===== src/rtl/alu_cmd_sequencer_if.sv =====
// Command, ALU and response signal bundle for alu_cmd_sequencer.
// The slave modport is the sequencer; the master modport is the surrounding system.
interface alu_cmd_sequencer_if;
  logic        cmd_valid;
  logic        cmd_ready;
  logic [2:0]  cmd_op;
  logic [7:0]  cmd_a;
  logic [7:0]  cmd_b;

  logic [2:0]  alu_op;
  logic [7:0]  alu_dato0;
  logic [7:0]  alu_dato1;
  logic [15:0] alu_resultado;
  logic        alu_banderaA;
  logic        alu_banderaB;

  logic        rsp_valid;
  logic        rsp_ready;
  logic [15:0] rsp_resultado;
  logic        rsp_banderaA;
  logic        rsp_banderaB;
  logic [2:0]  rsp_op;
  logic        rsp_error;
  logic        busy;

  modport slave (
    input  cmd_valid, cmd_op, cmd_a, cmd_b,
    input  alu_resultado, alu_banderaA, alu_banderaB,
    input  rsp_ready,
    output cmd_ready,
    output alu_op, alu_dato0, alu_dato1,
    output rsp_valid, rsp_resultado, rsp_banderaA, rsp_banderaB, rsp_op, rsp_error,
    output busy
  );

  modport master (
    output cmd_valid, cmd_op, cmd_a, cmd_b,
    output alu_resultado, alu_banderaA, alu_banderaB,
    output rsp_ready,
    input  cmd_ready,
    input  alu_op, alu_dato0, alu_dato1,
    input  rsp_valid, rsp_resultado, rsp_banderaA, rsp_banderaB, rsp_op, rsp_error,
    input  busy
  );
endinterface


===== src/rtl/alu_cmd_sequencer.sv =====
// Front end for the 8-bit combinational ALU: queues commands, issues one at a time,
// holds operands for SETTLE_CYCLES, then returns the captured result and flags.
module alu_cmd_sequencer #(
  parameter int unsigned FIFO_DEPTH    = 4,
  parameter int unsigned SETTLE_CYCLES = 1
) (
  input  logic                 clk,
  input  logic                 rst,
  alu_cmd_sequencer_if.slave   bus
);

  localparam int unsigned AW = (FIFO_DEPTH > 1) ? $clog2(FIFO_DEPTH) : 1;
  localparam int unsigned CW = (SETTLE_CYCLES > 1) ? $clog2(SETTLE_CYCLES) : 1;
  localparam logic [AW:0]   DEPTH       = (AW+1)'(FIFO_DEPTH);
  localparam logic [CW-1:0] SETTLE_LAST = CW'(SETTLE_CYCLES - 1);

  localparam logic [1:0] IDLE  = 2'd0;
  localparam logic [1:0] ISSUE = 2'd1;
  localparam logic [1:0] RESP  = 2'd2;

  logic [18:0]   r_mem [FIFO_DEPTH];
  logic [AW-1:0] r_wr_ptr;
  logic [AW-1:0] r_rd_ptr;
  logic [AW:0]   r_count;

  logic [1:0]    r_state;
  logic [CW-1:0] r_settle;

  logic [2:0]    r_alu_op;
  logic [7:0]    r_alu_dato0;
  logic [7:0]    r_alu_dato1;

  logic [15:0]   r_rsp_resultado;
  logic          r_rsp_banderaA;
  logic          r_rsp_banderaB;
  logic [2:0]    r_rsp_op;
  logic          r_rsp_error;

  logic          w_full;
  logic          w_empty;
  logic          w_push;
  logic          w_pop;
  logic [18:0]   w_head;
  logic [2:0]    w_head_op;
  logic [7:0]    w_head_a;
  logic [7:0]    w_head_b;
  logic          w_div0;

  assign w_full    = (r_count == DEPTH);
  assign w_empty   = (r_count == '0);
  assign w_push    = bus.cmd_valid && bus.cmd_ready;
  assign w_pop     = (r_state == IDLE) && !w_empty;
  assign w_head    = r_mem[r_rd_ptr];
  assign w_head_op = w_head[18:16];
  assign w_head_a  = w_head[15:8];
  assign w_head_b  = w_head[7:0];
  assign w_div0    = ((w_head_op == 3'b011) || (w_head_op == 3'b100)) && (w_head_b == 8'h00);

  // Readiness depends only on fullness, so a same-cycle pop never frees a slot early.
  assign bus.cmd_ready     = !w_full && !rst;
  assign bus.rsp_valid     = (r_state == RESP);
  assign bus.busy          = (r_state != IDLE) || !w_empty;
  assign bus.alu_op        = r_alu_op;
  assign bus.alu_dato0     = r_alu_dato0;
  assign bus.alu_dato1     = r_alu_dato1;
  assign bus.rsp_resultado = r_rsp_resultado;
  assign bus.rsp_banderaA  = r_rsp_banderaA;
  assign bus.rsp_banderaB  = r_rsp_banderaB;
  assign bus.rsp_op        = r_rsp_op;
  assign bus.rsp_error     = r_rsp_error;

  always_ff @(posedge clk) begin
    if (w_push) begin
      r_mem[r_wr_ptr] <= {bus.cmd_op, bus.cmd_a, bus.cmd_b};
    end
  end

  always_ff @(posedge clk or posedge rst) begin
    if (rst) begin
      r_wr_ptr <= '0;
      r_rd_ptr <= '0;
      r_count  <= '0;
    end else begin
      if (w_push) r_wr_ptr <= r_wr_ptr + AW'(1);
      if (w_pop)  r_rd_ptr <= r_rd_ptr + AW'(1);
      case ({w_push, w_pop})
        2'b10:   r_count <= r_count + (AW+1)'(1);
        2'b01:   r_count <= r_count - (AW+1)'(1);
        default: r_count <= r_count;
      endcase
    end
  end

  always_ff @(posedge clk or posedge rst) begin
    if (rst) begin
      r_state         <= IDLE;
      r_settle        <= '0;
      r_alu_op        <= '0;
      r_alu_dato0     <= '0;
      r_alu_dato1     <= '0;
      r_rsp_resultado <= '0;
      r_rsp_banderaA  <= 1'b0;
      r_rsp_banderaB  <= 1'b0;
      r_rsp_op        <= '0;
      r_rsp_error     <= 1'b0;
    end else begin
      case (r_state)
        IDLE: begin
          if (w_pop) begin
            // Zero divisor is answered locally; the ALU keeps its previous operands.
            if (w_div0) begin
              r_rsp_op        <= w_head_op;
              r_rsp_error     <= 1'b1;
              r_rsp_resultado <= '0;
              r_rsp_banderaA  <= 1'b0;
              r_rsp_banderaB  <= 1'b0;
              r_state         <= RESP;
            end else begin
              r_alu_op    <= w_head_op;
              r_alu_dato0 <= w_head_a;
              r_alu_dato1 <= w_head_b;
              r_settle    <= '0;
              r_state     <= ISSUE;
            end
          end
        end
        ISSUE: begin
          if (r_settle == SETTLE_LAST) begin
            r_rsp_resultado <= bus.alu_resultado;
            r_rsp_banderaA  <= bus.alu_banderaA;
            r_rsp_banderaB  <= bus.alu_banderaB;
            r_rsp_op        <= r_alu_op;
            r_rsp_error     <= 1'b0;
            r_state         <= RESP;
          end else begin
            r_settle <= r_settle + CW'(1);
          end
        end
        RESP: begin
          if (bus.rsp_ready) r_state <= IDLE;
        end
        default: r_state <= IDLE;
      endcase
    end
  end

endmodule


===== src/flat_wrapper.sv =====
// flat-port wrapper written by rule: the top's interface ports become plain ports
module alu_cmd_sequencer_flat 
#(
  parameter int unsigned FIFO_DEPTH    = 4,
  parameter int unsigned SETTLE_CYCLES = 1
)
  (clk, rst, bus_cmd_valid, bus_cmd_op, bus_cmd_a, bus_cmd_b, bus_alu_resultado, bus_alu_banderaA, bus_alu_banderaB, bus_rsp_ready, bus_cmd_ready, bus_alu_op, bus_alu_dato0, bus_alu_dato1, bus_rsp_valid, bus_rsp_resultado, bus_rsp_banderaA, bus_rsp_banderaB, bus_rsp_op, bus_rsp_error, bus_busy);
  alu_cmd_sequencer_if bus_i ();
  input  logic clk;
  input  logic rst;
  input wire logic [$bits(bus_i.cmd_valid)-1:0] bus_cmd_valid;
  input wire logic [$bits(bus_i.cmd_op)-1:0] bus_cmd_op;
  input wire logic [$bits(bus_i.cmd_a)-1:0] bus_cmd_a;
  input wire logic [$bits(bus_i.cmd_b)-1:0] bus_cmd_b;
  input wire logic [$bits(bus_i.alu_resultado)-1:0] bus_alu_resultado;
  input wire logic [$bits(bus_i.alu_banderaA)-1:0] bus_alu_banderaA;
  input wire logic [$bits(bus_i.alu_banderaB)-1:0] bus_alu_banderaB;
  input wire logic [$bits(bus_i.rsp_ready)-1:0] bus_rsp_ready;
  output wire logic [$bits(bus_i.cmd_ready)-1:0] bus_cmd_ready;
  output wire logic [$bits(bus_i.alu_op)-1:0] bus_alu_op;
  output wire logic [$bits(bus_i.alu_dato0)-1:0] bus_alu_dato0;
  output wire logic [$bits(bus_i.alu_dato1)-1:0] bus_alu_dato1;
  output wire logic [$bits(bus_i.rsp_valid)-1:0] bus_rsp_valid;
  output wire logic [$bits(bus_i.rsp_resultado)-1:0] bus_rsp_resultado;
  output wire logic [$bits(bus_i.rsp_banderaA)-1:0] bus_rsp_banderaA;
  output wire logic [$bits(bus_i.rsp_banderaB)-1:0] bus_rsp_banderaB;
  output wire logic [$bits(bus_i.rsp_op)-1:0] bus_rsp_op;
  output wire logic [$bits(bus_i.rsp_error)-1:0] bus_rsp_error;
  output wire logic [$bits(bus_i.busy)-1:0] bus_busy;
  assign bus_i.cmd_valid = bus_cmd_valid;
  assign bus_i.cmd_op = bus_cmd_op;
  assign bus_i.cmd_a = bus_cmd_a;
  assign bus_i.cmd_b = bus_cmd_b;
  assign bus_i.alu_resultado = bus_alu_resultado;
  assign bus_i.alu_banderaA = bus_alu_banderaA;
  assign bus_i.alu_banderaB = bus_alu_banderaB;
  assign bus_i.rsp_ready = bus_rsp_ready;
  assign bus_cmd_ready = bus_i.cmd_ready;
  assign bus_alu_op = bus_i.alu_op;
  assign bus_alu_dato0 = bus_i.alu_dato0;
  assign bus_alu_dato1 = bus_i.alu_dato1;
  assign bus_rsp_valid = bus_i.rsp_valid;
  assign bus_rsp_resultado = bus_i.rsp_resultado;
  assign bus_rsp_banderaA = bus_i.rsp_banderaA;
  assign bus_rsp_banderaB = bus_i.rsp_banderaB;
  assign bus_rsp_op = bus_i.rsp_op;
  assign bus_rsp_error = bus_i.rsp_error;
  assign bus_busy = bus_i.busy;
  alu_cmd_sequencer #(.FIFO_DEPTH(FIFO_DEPTH), .SETTLE_CYCLES(SETTLE_CYCLES)) u_core (.clk(clk), .rst(rst), .bus(bus_i));
endmodule

===== config.mk =====
export PLATFORM = ihp-sg13g2
export DESIGN_NAME = alu_cmd_sequencer_flat
export DESIGN_NICKNAME = d
export VERILOG_FILES = /design/src/rtl/alu_cmd_sequencer_if.sv /design/src/rtl/alu_cmd_sequencer.sv /design/src/flat_wrapper.sv
export SDC_FILE = /design/constraint.sdc
export NUM_CORES = 1
export LEC_CHECK = 0
export BUFFER_PORTS_ARGS = -buffer_cell sg13g2_buf_2
export CAP_MARGIN = 25
export CORE_ASPECT_RATIO = 0.6
export CORE_MARGIN = 24
export CORE_UTILIZATION = 35
export CTS_CLUSTER_SIZE = 7
export DETAILED_ROUTE_END_ITERATION = 10
export PLACE_DENSITY = 0.61
export SLEW_MARGIN = 20
export SYNTH_ARGS = -nofsm -noshare
export SYNTH_HDL_FRONTEND = slang
export SYNTH_SLANG_ARGS = --single-unit

===== constraint.sdc =====
create_clock -name clk -period 1.5 [get_ports clk]
set_clock_uncertainty 0.1 [all_clocks]
set_input_delay 0 -clock clk [delete_from_list [all_inputs] [get_ports clk]]
set_output_delay 0 -clock clk [all_outputs]
set_load 0.1 [all_outputs]

==> results.sh, run 1 <==
export IMPL_syn_to_final_growth_pct=40.0
export IMPL_maxSlewViolCount=0
export IMPL_yosysTopAreaCell="dfrbpq_1"
export IMPL_clock_latency_ps=360
export IMPL_cts_sinks=126
export IMPL_grt_max_degree=17
export IMPL_grt_busiest_layer="Metal2"
export IMPL_dominantRegCellSynth="dfrbpq_1"
export IMPL_htreeDepth=5
export IMPL_fin_util_pct=50.1
export IMPL_clockBufferDepth=3
export IMPL_cts_tree="done"
export IMPL_dpl_instance_area_um2=11800
export IMPL_p_comb_share_pct=33.9
export IMPL_ys_types=28
export IMPL_drv_fanout=1
export IMPL_wl_per_cell_um=29.3
export IMPL_grtUsagemetal4_pct=0
export IMPL_setup_viol_count_final=42
export IMPL_crit_path_start_kind="flip-flop"
export IMPL_fill_cells=1489
export IMPL_critPathCaptureType="flip-flop"
export IMPL_whs_ps=72.7
export IMPL_setup_tns_ps=-3560
export IMPL_fp_row_count=34
export IMPL_powerDensity_nw_per_um2=1290
export IMPL_min_period_ps=1620
export IMPL_reg2reg_from="u_core.r_rd_ptr[0]$_DFFE_PP0P_"
export IMPL_min_path_type="primary input to flip-flop"
export IMPL_crit_required_ps=1640
export IMPL_hpwl_um=14500
export IMPL_yosys_warnings=1
export IMPL_critPathCapture="u_core.bus.rsp_resultado[6]$_DFFE_PP0P_"
export IMPL_vias_per_cell=5.65
export IMPL_cap_violations=0
export IMPL_yosys_top_cells_area="dfrbpq_1, mux2_1, mux4_1"
export IMPL_initial_core_util_pct=35.7
export IMPL_synthesis_area_um2=10000
export IMPL_path_depth=10
export IMPL_r2r_end="u_core.bus.rsp_resultado[6]$_DFFE_PP0P_"
export IMPL_grt_pass1_wl_um=30700
export IMPL_port_buffers=84
export IMPL_startpoint="u_core.r_rd_ptr[0]$_DFFE_PP0P_"
export IMPL_r2r_slack_ps=-120
export IMPL_slowest_stage="mux4_1"
export IMPL_cpLargestDelayFamily="buffers and inverters"
export IMPL_switching_share_pct=29.5
export IMPL_final_cell_area_um2=14100
export IMPL_antenna_found_initial=0
export IMPL_crit_fanout=7
export IMPL_taps=0
export IMPL_ant_nets=0
export IMPL_grt_pass1_vias=4280
export IMPL_die_area_um2=47800
export IMPL_hold_viol=0
export IMPL_path_cells="buf_4, mux4_1, nor4_2, nand2_2, buf_1, buf_2, nor3_2, buf_8, buf_8, o21ai_1"
export IMPL_firstDrtPassIters=4
export IMPL_outcome="finished, violations left"
export IMPL_maxSlewHeadroom_pct=82.5
export IMPL_reg2regPathDepth=10
export IMPL_vias=3822
export IMPL_finalCritPeriodShare_pct=108
export IMPL_place_congestion=0.486
export IMPL_finalNetCount=718
export IMPL_grt_ovfl_total=0
export IMPL_ys_seq_area_share_pct=61.5
export IMPL_slowest_delay_ps=260
export IMPL_p_seq_share_pct=41.6
export IMPL_clockRootBuffer="buf_8"
export IMPL_grt_usage_pct=5.59
export IMPL_tightest_slew_ps=438
export IMPL_core_area_um2=28100
export IMPL_cp_num_buf_inv=5
export IMPL_drive_above_1_share_pct=25.8
export IMPL_yosysTopAreaCellShare_pct=61.5
export IMPL_setup_ws_ps=-124
export IMPL_drt_initial_drc_count=113
export IMPL_numCtsBuffers=49
export IMPL_syn_inst=387
export IMPL_ys_ff_latch=126
export IMPL_drt_wl_total_um=19800
export IMPL_total_power_mw=18.1
export IMPL_leakage_nw=1010
export IMPL_rsz0062_at_grt="yes"
export IMPL_p_sw_mw=5.35
export IMPL_clkTransAtPathRegs_ps=20
export IMPL_io_pins=85
export IMPL_setup_worst_path_class="flip-flop to flip-flop"
export IMPL_p_int_mw=12.8
export IMPL_peakVddDrop_mv=13.3
export IMPL_cp_arrival_ps=1760
export IMPL_use_metal2_pct=14.1
export IMPL_syn_avg_cell_area_um2=25.9
export IMPL_violations="fanout limit, setup timing"
export IMPL_die_h_um=179
export IMPL_fmaxAchievable_mhz=616
export IMPL_die_w_um=267
export IMPL_cpMostUsedCell="buf_8"
export IMPL_n_antenna_cell=0
export IMPL_clkPwrFrac_pct=24.5
export IMPL_route_detailed_drc=0
export IMPL_use_metal3_pct=8.93
registers in the layout (all words and copies together) (netlist names):
| register | flops |
|---|---|
| u_core.r_mem | 76 |
| u_core.bus.alu_dato1 | 8 |
| u_core.r_count | 3 |
| u_core.bus.rsp_resultado | 16 |
| u_core.bus.rsp_error | 1 |
| u_core.bus.alu_op | 3 |
| u_core.r_state | 2 |
| u_core.bus.rsp_op | 3 |
| u_core.r_wr_ptr | 2 |
| u_core.bus.rsp_banderaB | 1 |
| u_core.bus.alu_dato0 | 8 |
| u_core.bus.rsp_banderaA | 1 |
| u_core.r_rd_ptr | 2 |
power by group through the flow:
stage | logic, mW | clock network [mW] | registers, mW
floorplan | 2.96 | 0 | 9.08
global placement | 5.90 | 0 | 7.57
detailed placement | 6.01 | 0 | 7.57
CTS | 6.16 | 4.49 | 7.55
global route | 6.54 | 4.66 | 7.70
finish | 6.14 | 4.43 | 7.53
routing by layer:
metal,up-vias,routed length (um)
Metal4,0,65
Metal1,2025,-
Metal3,22,8740
Metal2,1775,11000
Metal5,-,0
worst register-to-register path: cells and delay by family, from the launching register on:
| kind | cells | stage delay [ps] |
|---|---|---|
| buf+inv | 5 | 500 |
| simple gates | 3 | 390 |
| mux | 1 | 260 |
| flops | 1 | 200 |
| compound gates | 1 | 70 |
how the worst min path moves through the flow:
stage,startpoint,endpoint,cells past startpoint
after floorplan,bus_alu_banderaA,u_core.bus.rsp_banderaA$_DFFE_PP0P_,2
after CTS,bus_alu_banderaA,u_core.bus.rsp_banderaA$_DFFE_PP0P_,4
final,bus_alu_resultado[11],u_core.bus.rsp_resultado[11]$_DFFE_PP0P_,4
after global placement,bus_alu_resultado[1],u_core.bus.rsp_resultado[1]$_DFFE_PP0P_,3
after detailed placement,bus_alu_resultado[0],u_core.bus.rsp_resultado[0]$_DFFE_PP0P_,3
after global routing,bus_alu_resultado[15],u_core.bus.rsp_resultado[15]$_DFFE_PP0P_,4
timing repair:
| action | 4_1_cts | 5_1_grt |
|---|---|---|
| pin swaps | 3 | 3 |
| endpoints found under the setup margin | 42 | 53 |
| endpoints found under the hold margin | 105 | 0 |
| setup buffers | 4 | 1 |
| hold buffers | 41 | 0 |
| resized for setup | 3 | 11 |
synthesized netlist by cell type (all sizes together) (3+ instances only):
master / count
a22oi: 3
buf: 25
dfrbpq: 126
inv: 6
mux2: 97
mux4: 19
nand2: 44
nand2b: 3
nand3: 5
nand4: 3
nor2b: 5
nor3: 4
nor4: 3
o21ai: 24
or3: 4
xnor2: 5
kinds of logic after synthesis:
logic type | synth area share (%)
muxes | 24.8
buffers and inverters | 3.44
other | 0.0723
DFF | 61.5
AOI/OAI and AO/OA | 2.75
xor gates and xnor gates | 1.01
and+or+nand+nor | 6.46
cell type report:
class	count	area, um2	share of cell area, %
clock buffer	49	1500	10.7
clock inverter	2	10.9	0.0775
inverter	6	38.1	0.271
multi-input combinational	229	3540	25.2
sequential	126	6180	44.0
tie	76	552	3.93
timing repair buffer	189	2230	15.9
through the flow:
stage / setup WS, ps / cells
3_5_place_dp: -137 / 580
4_1_cts: -134 / 676
6_report: -124 / 677
2_1_floorplan: -79.6 / 462
3_3_place_gp: -76.5 / 580
5_1_grt: -195 / 677
placed cells by master, fill, tap and decap left out:
cell type,Yosys,final
a21o_1,2,2
a22oi_1,3,3
and2_1,1,1
buf_1,11,30
buf_16,1,17
buf_2,7,97
buf_4,2,6
buf_8,4,47
dfrbpq_1,126,123
dfrbpq_2,0,3
dlygate4sd3_1,0,41
inv_1,6,7
inv_4,0,1
mux2_1,97,97
mux4_1,19,19
nand2_1,43,43
nand2_2,1,1
nand2b_1,3,3
nand3_1,5,5
nand3b_1,1,1
nand4_1,3,3
nor2_1,2,2
nor2b_1,5,5
nor3_1,4,3
nor3_2,0,1
nor4_1,3,1
nor4_2,0,2
o21ai_1,24,24
or2_1,2,2
or3_1,4,4
tiehi,1,76
xnor2_1,5,5
xor2_1,2,2
Note: power is estimated with default switching activity, not from simulation.
==> inputs of run 2 (changes only) <==
--- a/config.mk
+++ b/config.mk
@@ -7,12 +7,11 @@
 export LEC_CHECK = 0
 export BUFFER_PORTS_ARGS = -buffer_cell sg13g2_buf_2
 export CAP_MARGIN = 25
-export CORE_ASPECT_RATIO = 0.6
+export CORE_ASPECT_RATIO = 1.5
 export CORE_MARGIN = 24
 export CORE_UTILIZATION = 35
 export CTS_CLUSTER_SIZE = 7
 export DETAILED_ROUTE_END_ITERATION = 10
-export PLACE_DENSITY = 0.61
 export SLEW_MARGIN = 20
 export SYNTH_ARGS = -nofsm -noshare
 export SYNTH_HDL_FRONTEND = slang
==> constraint.sdc (replaced) <==
create_clock -name clk -period 1.69 [get_ports clk]
set_clock_uncertainty 0.1 [all_clocks]
set_input_delay 0 -clock clk [delete_from_list [all_inputs] [get_ports clk]]
set_output_delay 0 -clock clk [all_outputs]
set_load 0.1 [all_outputs]
==> run 2 against run 1 <==
  * Die area fell by 0.42%
  * First-iteration DRC count up 55%
  * Worst setup slack improved by 210 ps
  * Combinational power down 16%
  * Largest cell class unchanged
  * The run ends with fanout limit unresolved
==> results.sh, run 2 (synthesis gave the netlist of run 1 again) <==
export IMPL_vias_per_cell=5.65
export IMPL_drive_above_1_share_pct=23.9
export IMPL_htreeDepth=5
export IMPL_final_cell_mix="dfrbpq_1, mux2_1, buf_2, tiehi, nand2_1"
export IMPL_initial_core_util_pct=35.6
export IMPL_reg2regPathDepth=9
export IMPL_r2r_slack_ps=80
export IMPL_final_cell_area_um2=13700
export IMPL_cts_sinks=126
export IMPL_cp_arrival_ps=1750
export IMPL_violations="fanout limit"
export IMPL_cap_violations=0
export IMPL_drv_fanout=1
export IMPL_dp_cells=561
export IMPL_powerDensity_nw_per_um2=1150
export IMPL_fmaxAchievable_mhz=622
export IMPL_multi_input_area_um2=3530
export IMPL_io_pins=85
export IMPL_route_detailed_drc=0
export IMPL_setup_ws_ps=81.5
export IMPL_largest_register_ffs=76
export IMPL_clock_latency_ps=360
export IMPL_core_area_um2=28200
export IMPL_place_congestion=0.539
export IMPL_firstDrtPassIters=4
export IMPL_reg2reg_from="u_core.r_rd_ptr[1]$_DFFE_PP0P_"
export IMPL_port_buffers=84
export IMPL_min_period_ps=1610
export IMPL_drt_initial_drc_count=175
export IMPL_whs_endpoint="u_core.bus.rsp_resultado[15]$_DFFE_PP0P_"
export IMPL_fp_row_count=54
export IMPL_dp_slack_ps=-26.5
export IMPL_die_w_um=186
export IMPL_holdPathStages=4
export IMPL_n_antenna_cell=0
export IMPL_ant_nets=0
export IMPL_maxSlewHeadroom_pct=81.6
export IMPL_finalCritPeriodShare_pct=95.2
export IMPL_setup_tns_ps=0
export IMPL_syn_to_final_growth_pct=36.2
export IMPL_taps=0
export IMPL_grt_max_degree=17
export IMPL_die_h_um=255
export IMPL_drt_wl_total_um=18900
export IMPL_grt_pass1_vias=4131
export IMPL_rsz0062_at_grt="no"
export IMPL_grt_pass1_wl_um=28900
export IMPL_outcome="finished, violations left"
export IMPL_vias=3715
export IMPL_peakVddDrop_mv=16.5
export IMPL_clockBufferDepth=3
export IMPL_numCtsBuffers=49
export IMPL_maxSlewViolCount=0
export IMPL_metal4_length_um=188
export IMPL_wirelength_metal2_um=10500
export IMPL_fill_cells=1548
export IMPL_setup_worst_path_class="flip-flop to flip-flop"
export IMPL_cts_tree="done"
export IMPL_wl_per_cell_um=28.7
export IMPL_clockRootBuffer="buf_8"
export IMPL_antenna_found_initial=0
export IMPL_die_area_um2=47600
export IMPL_crit_path_start_kind="flip-flop"
export IMPL_crit_fanout=8
export IMPL_layout_cells_non_filler=658
export IMPL_top_register="u_core.r_mem"
export IMPL_dr_wl_metal3_um=8220
export IMPL_min_path_type="primary input to flip-flop"
export IMPL_tightest_slew_ps=461
export IMPL_hpwl_um=13800
export IMPL_dpl_instance_area_um2=11400
export IMPL_setup_viol_count_final=0
export IMPL_regArea_um2=6170
export IMPL_r2r_end="u_core.bus.alu_dato1[1]$_DFFE_PP0P_"
export IMPL_clkTransAtPathRegs_ps=20
export IMPL_leakage_nw=1030
export IMPL_crit_required_ps=1830
export IMPL_grt_usage_pct=5.41
export IMPL_hp_start="bus_alu_resultado[15]"
export IMPL_grt_ovfl_total=0
export IMPL_hold_viol=0
export IMPL_fin_util_pct=48.4
export IMPL_critPathCaptureType="flip-flop"
export IMPL_final_common_cell="dfrbpq_1"
export IMPL_finalNetCount=699
-- run 2: cell types whose count changed in the layout (fill, tap and decap cells not counted), sizes merged --
cell	before	now
dlygate4sd3	41	40
buf	197	179
-- run 2: layout make-up --
type / count / area share, %
inverters: 6 / 0.252
clock buffers: 49 / 11.0
repair buffers: 170 / 13.6
tie cells: 76 / 4.04
clock inverters: 2 / 0.0796
multi-input cells: 229 / 25.8
flip-flops and latches: 126 / 45.2
-- run 2: through the flow --
stage,hold WS [ps],total power [mW]
finish,77.0,15.7
global route,50.5,16.4
CTS,47.2,15.8
detailed placement,66.5,11.8
global placement,64.3,11.6
floorplan,-4.43,10.7
-- run 2: worst max-delay path by stage --
stage                                   start                             endpoint  slack [ps]
2_1_floorplan  u_core.r_rd_ptr[0]$_DFFE_PP0P_     u_core.bus.alu_op[2]$_DFFE_PP0P_          70
3_3_place_gp   u_core.r_rd_ptr[0]$_DFFE_PP0P_  u_core.bus.alu_dato0[4]$_DFFE_PP0P_         -10
3_5_place_dp   u_core.r_rd_ptr[0]$_DFFE_PP0P_  u_core.bus.alu_dato0[0]$_DFFE_PP0P_         -30
4_1_cts        u_core.r_rd_ptr[0]$_DFFE_PP0P_  u_core.bus.alu_dato1[6]$_DFFE_PP0P_           9
5_1_grt        u_core.r_rd_ptr[1]$_DFFE_PP0P_  u_core.bus.alu_dato1[6]$_DFFE_PP0P_           4
6_report       u_core.r_rd_ptr[1]$_DFFE_PP0P_  u_core.bus.alu_dato1[1]$_DFFE_PP0P_          80
-- run 2: layer usage --
layer | part of all wire [%] | global-route usage (%) | up-vias
Metal5 | 0 | 0 | -
Metal4 | 1.0 | 0 | 0
Metal3 | 44 | 8.35 | 33
Metal2 | 55 | 13.8 | 1704
Metal1 | - | - | 1978
-- run 2: critical path, cell delays in order, from the launching register on --
cell and delay, ps:
dfrbpq_1 220, buf_8 120, buf_2 90, mux4_1 190, nor4_2 140, nand2_2 110
o21ai_1 120, buf_2 130, buf_8 100, mux2_1 150
-- run 2: what timing repair did --
action / 4_1_cts / 5_1_grt
hold buffers: 40 / 0
setup buffers: 0 / 6
hold endpoints to repair: 105 / 0
gates resized for setup: 2 / 4
gates cloned: 0 / 0
pin swaps: 0 / 4
setup endpoints to repair: 18 / 28
-- run 2: power breakdown --
group	internal [mW]	switching (mW)
clock network	2.80	1.10
registers	6.13	0.560
logic	2.18	2.98
total	11.1	4.64
==> inputs of run 3 (changes only) <==
--- a/config.mk
+++ b/config.mk
@@ -5,6 +5,7 @@
 export SDC_FILE = /design/constraint.sdc
 export NUM_CORES = 1
 export LEC_CHECK = 0
+export ABC_AREA = 1
 export BUFFER_PORTS_ARGS = -buffer_cell sg13g2_buf_2
 export CAP_MARGIN = 25
 export CORE_ASPECT_RATIO = 1.5
==> run 3 against run 2 <==
  * The run still ends with fanout limit unresolved
  * Area after synthesis is 9.4% higher
  * Synthesized cell count is 73% higher
  * Final cell count is 44% higher
  * Largest cell class unchanged
  * Largest power group unchanged
==> results.sh, run 3 <==
export IMPL_setup_ws_ps=139
export IMPL_finalCritPeriodShare_pct=91.8
export IMPL_cap_violations=0
export IMPL_tightest_slew_ps=315
export IMPL_clockBufferDepth=3
export IMPL_ys_seq_area_share_pct=56.2
export IMPL_hp_start="bus_alu_resultado[8]"
export IMPL_taps=0
export IMPL_ant_nets=0
export IMPL_final_cell_mix="nand2_1, dfrbpq_1, o21ai_1, buf_2, tiehi"
export IMPL_startpoint="u_core.r_rd_ptr[0]$_DFFE_PP0P_"
export IMPL_drv_fanout=1
export IMPL_min_path_type="primary input to flip-flop"
export IMPL_cp_arrival_ps=1700
export IMPL_die_h_um=265
export IMPL_n_antenna_cell=0
export IMPL_clockRootBuffer="buf_8"
export IMPL_io_pins=85
export IMPL_syn_avg_cell_area_um2=16.4
export IMPL_yosys_top_cells_area="dfrbpq_1, nand2_1, o21ai_1"
export IMPL_antenna_found_initial=0
export IMPL_grt_pass1_vias=5076
export IMPL_ys_top_cells_by_count="nand2_1, dfrbpq_1, o21ai_1"
export IMPL_grt_usage_pct=5.51
export IMPL_grt_max_degree=17
export IMPL_cts_sinks=126
export IMPL_powerDensity_nw_per_um2=1080
export IMPL_holdPathStages=4
export IMPL_drive_above_1_share_pct=20.1
export IMPL_wirelength_metal2_um=11400
export IMPL_syn_to_final_growth_pct=30.4
export IMPL_violations="fanout limit"
export IMPL_fin_util_pct=46.8
export IMPL_ys_ff_latch=126
export IMPL_r2r_end="u_core.bus.rsp_resultado[12]$_DFFE_PP0P_"
export IMPL_cts_tree="done"
export IMPL_p_int_mw=10.3
export IMPL_firstDrtPassIters=4
export IMPL_grt_pass1_wl_um=32300
export IMPL_dominantRegCellSynth="dfrbpq_1"
export IMPL_total_power_mw=15.4
export IMPL_setup_worst_path_class="flip-flop to flip-flop"
export IMPL_numCtsBuffers=49
export IMPL_p_seq_share_pct=42.2
export IMPL_final_common_cell="nand2_1"
export IMPL_route_detailed_drc=0
export IMPL_dr_wl_metal3_um=8910
export IMPL_core_area_um2=30600
export IMPL_min_period_ps=1550
export IMPL_clock_latency_ps=360
export IMPL_fill_cells=1797
export IMPL_dp_cells=854
export IMPL_synthesis_area_um2=11000
export IMPL_vias=4839
export IMPL_maxSlewViolCount=0
export IMPL_initial_core_util_pct=35.9
export IMPL_syn_inst=669
export IMPL_clkPwrFrac_pct=25.3
export IMPL_drt_wl_total_um=20500
export IMPL_clkTransAtPathRegs_ps=20
export IMPL_whs_endpoint="u_core.bus.rsp_resultado[8]$_DFFE_PP0P_"
export IMPL_die_area_um2=51000
export IMPL_multi_input_area_um2=3720
export IMPL_htreeDepth=5
export IMPL_setup_tns_ps=0
export IMPL_dp_slack_ps=31.7
export IMPL_finalNetCount=989
export IMPL_leakage_nw=1120
export IMPL_regArea_um2=6170
export IMPL_grt_ovfl_total=0
export IMPL_peakVddDrop_mv=34.1
export IMPL_crit_path_start_kind="flip-flop"
export IMPL_vias_per_cell=5.10
export IMPL_fp_row_count=56
export IMPL_p_sw_mw=5.16
export IMPL_hold_viol=0
export IMPL_reg2reg_from="u_core.r_rd_ptr[0]$_DFFE_PP0P_"
export IMPL_fmaxAchievable_mhz=645
export IMPL_largest_register_ffs=76
export IMPL_top_register="u_core.r_mem"
export IMPL_yosysTopAreaCell="dfrbpq_1"
export IMPL_p_comb_share_pct=32.6
export IMPL_yosys_warnings=1
export IMPL_r2r_slack_ps=140
export IMPL_die_w_um=193
export IMPL_critPathCaptureType="flip-flop"
export IMPL_ys_types=27
export IMPL_wl_per_cell_um=21.7
export IMPL_switching_share_pct=33.4
export IMPL_maxSlewHeadroom_pct=87.5
export IMPL_yosysTopAreaCellShare_pct=56.2
export IMPL_yosysMostFrequentCell="nand2_1"
export IMPL_layout_cells_non_filler=948
export IMPL_metal4_length_um=173
export IMPL_hpwl_um=15400
export IMPL_reg2regPathDepth=14
export IMPL_outcome="finished, violations left"
export IMPL_port_buffers=84
export IMPL_setup_viol_count_final=0
export IMPL_place_congestion=0.513
export IMPL_drt_initial_drc_count=163
export IMPL_crit_required_ps=1830
export IMPL_crit_fanout=8
export IMPL_rsz0062_at_grt="no"
## run 3: through the flow
step,area (um2),hold slack (ps)
floorplan,11500,2.79
global placement,12100,72.0
detailed placement,12100,76.0
CTS,14300,61.9
global route,14300,61.8
finish,14300,82.8
## run 3: cell families (layout without fill, tap and decap cells)
group                  after synthesis  after routing  synth area share, %
XOR/XNOR                             5              5                0.661
flip-flops                         126            126                 56.2
AND/OR/NAND/NOR                    299            299                 21.6
other                                1             76               0.0661
buffers and inverters              103            307                 9.87
AO/OA/AOI/OAI                      135            135                 11.6
## run 3: layout make-up
cell class | count | share of cell area [%]
multi-input cells | 439 | 26.0
tie cells | 76 | 3.85
clock inverters | 2 | 0.0760
inverters | 61 | 2.62
repair buffers | 195 | 13.8
flip-flops and latches | 126 | 43.1
clock buffers | 49 | 10.5
## run 3: critical path, stage by stage, from the launching register on
cell	delay [ps]
dfrbpq_1	190
buf_4	130
inv_16	30
buf_1	90
nand2_1	50
nor2b_1	100
nor2_1	80
nor2_2	70
nand2_2	60
nor2_2	70
nand3_1	80
buf_2	110
buf_1	150
nand3_1	70
nand2_1	50
## run 3: repair_timing
action	CTS	global route
hold buffers	41	0
endpoints found under the setup margin	0	39
setup buffers	0	2
endpoints found under the hold margin	105	0
resized for setup	0	10
## run 3: worst max-delay path by stage
stage | slack (ps) | end | cells past startpoint
2_1_floorplan | 210 | u_core.r_mem[2][10]$_DFFE_PP_ | 9
3_3_place_gp | 60 | u_core.bus.rsp_op[0]$_DFFE_PP0P_ | 13
3_5_place_dp | 30 | u_core.bus.alu_dato1[4]$_DFFE_PP0P_ | 12
4_1_cts | 30 | u_core.bus.alu_dato1[2]$_DFFE_PP0P_ | 12
5_1_grt | 6 | u_core.bus.rsp_resultado[12]$_DFFE_PP0P_ | 14
6_report | 140 | u_core.bus.rsp_resultado[12]$_DFFE_PP0P_ | 14
## run 3: power by group through the flow
| stage | logic, mW | clock network, mW | registers (mW) |
|---|---|---|---|
| detailed placement | 4.93 | 0 | 6.54 |
| CTS | 5.02 | 3.94 | 6.52 |
| global placement | 4.87 | 0 | 6.51 |
| finish | 5.03 | 3.90 | 6.51 |
| global route | 5.50 | 4.09 | 6.63 |
| floorplan | 2.74 | 0 | 7.92 |
## run 3: layer usage
metal   vias to the layer above  share of wire [%]  track usage (%)
Metal1                     2717                  -                -
Metal2                     2083                 56             13.8
Metal3                       39                 43             8.73
Metal4                        0               0.84                0
Metal5                        -                  0                0
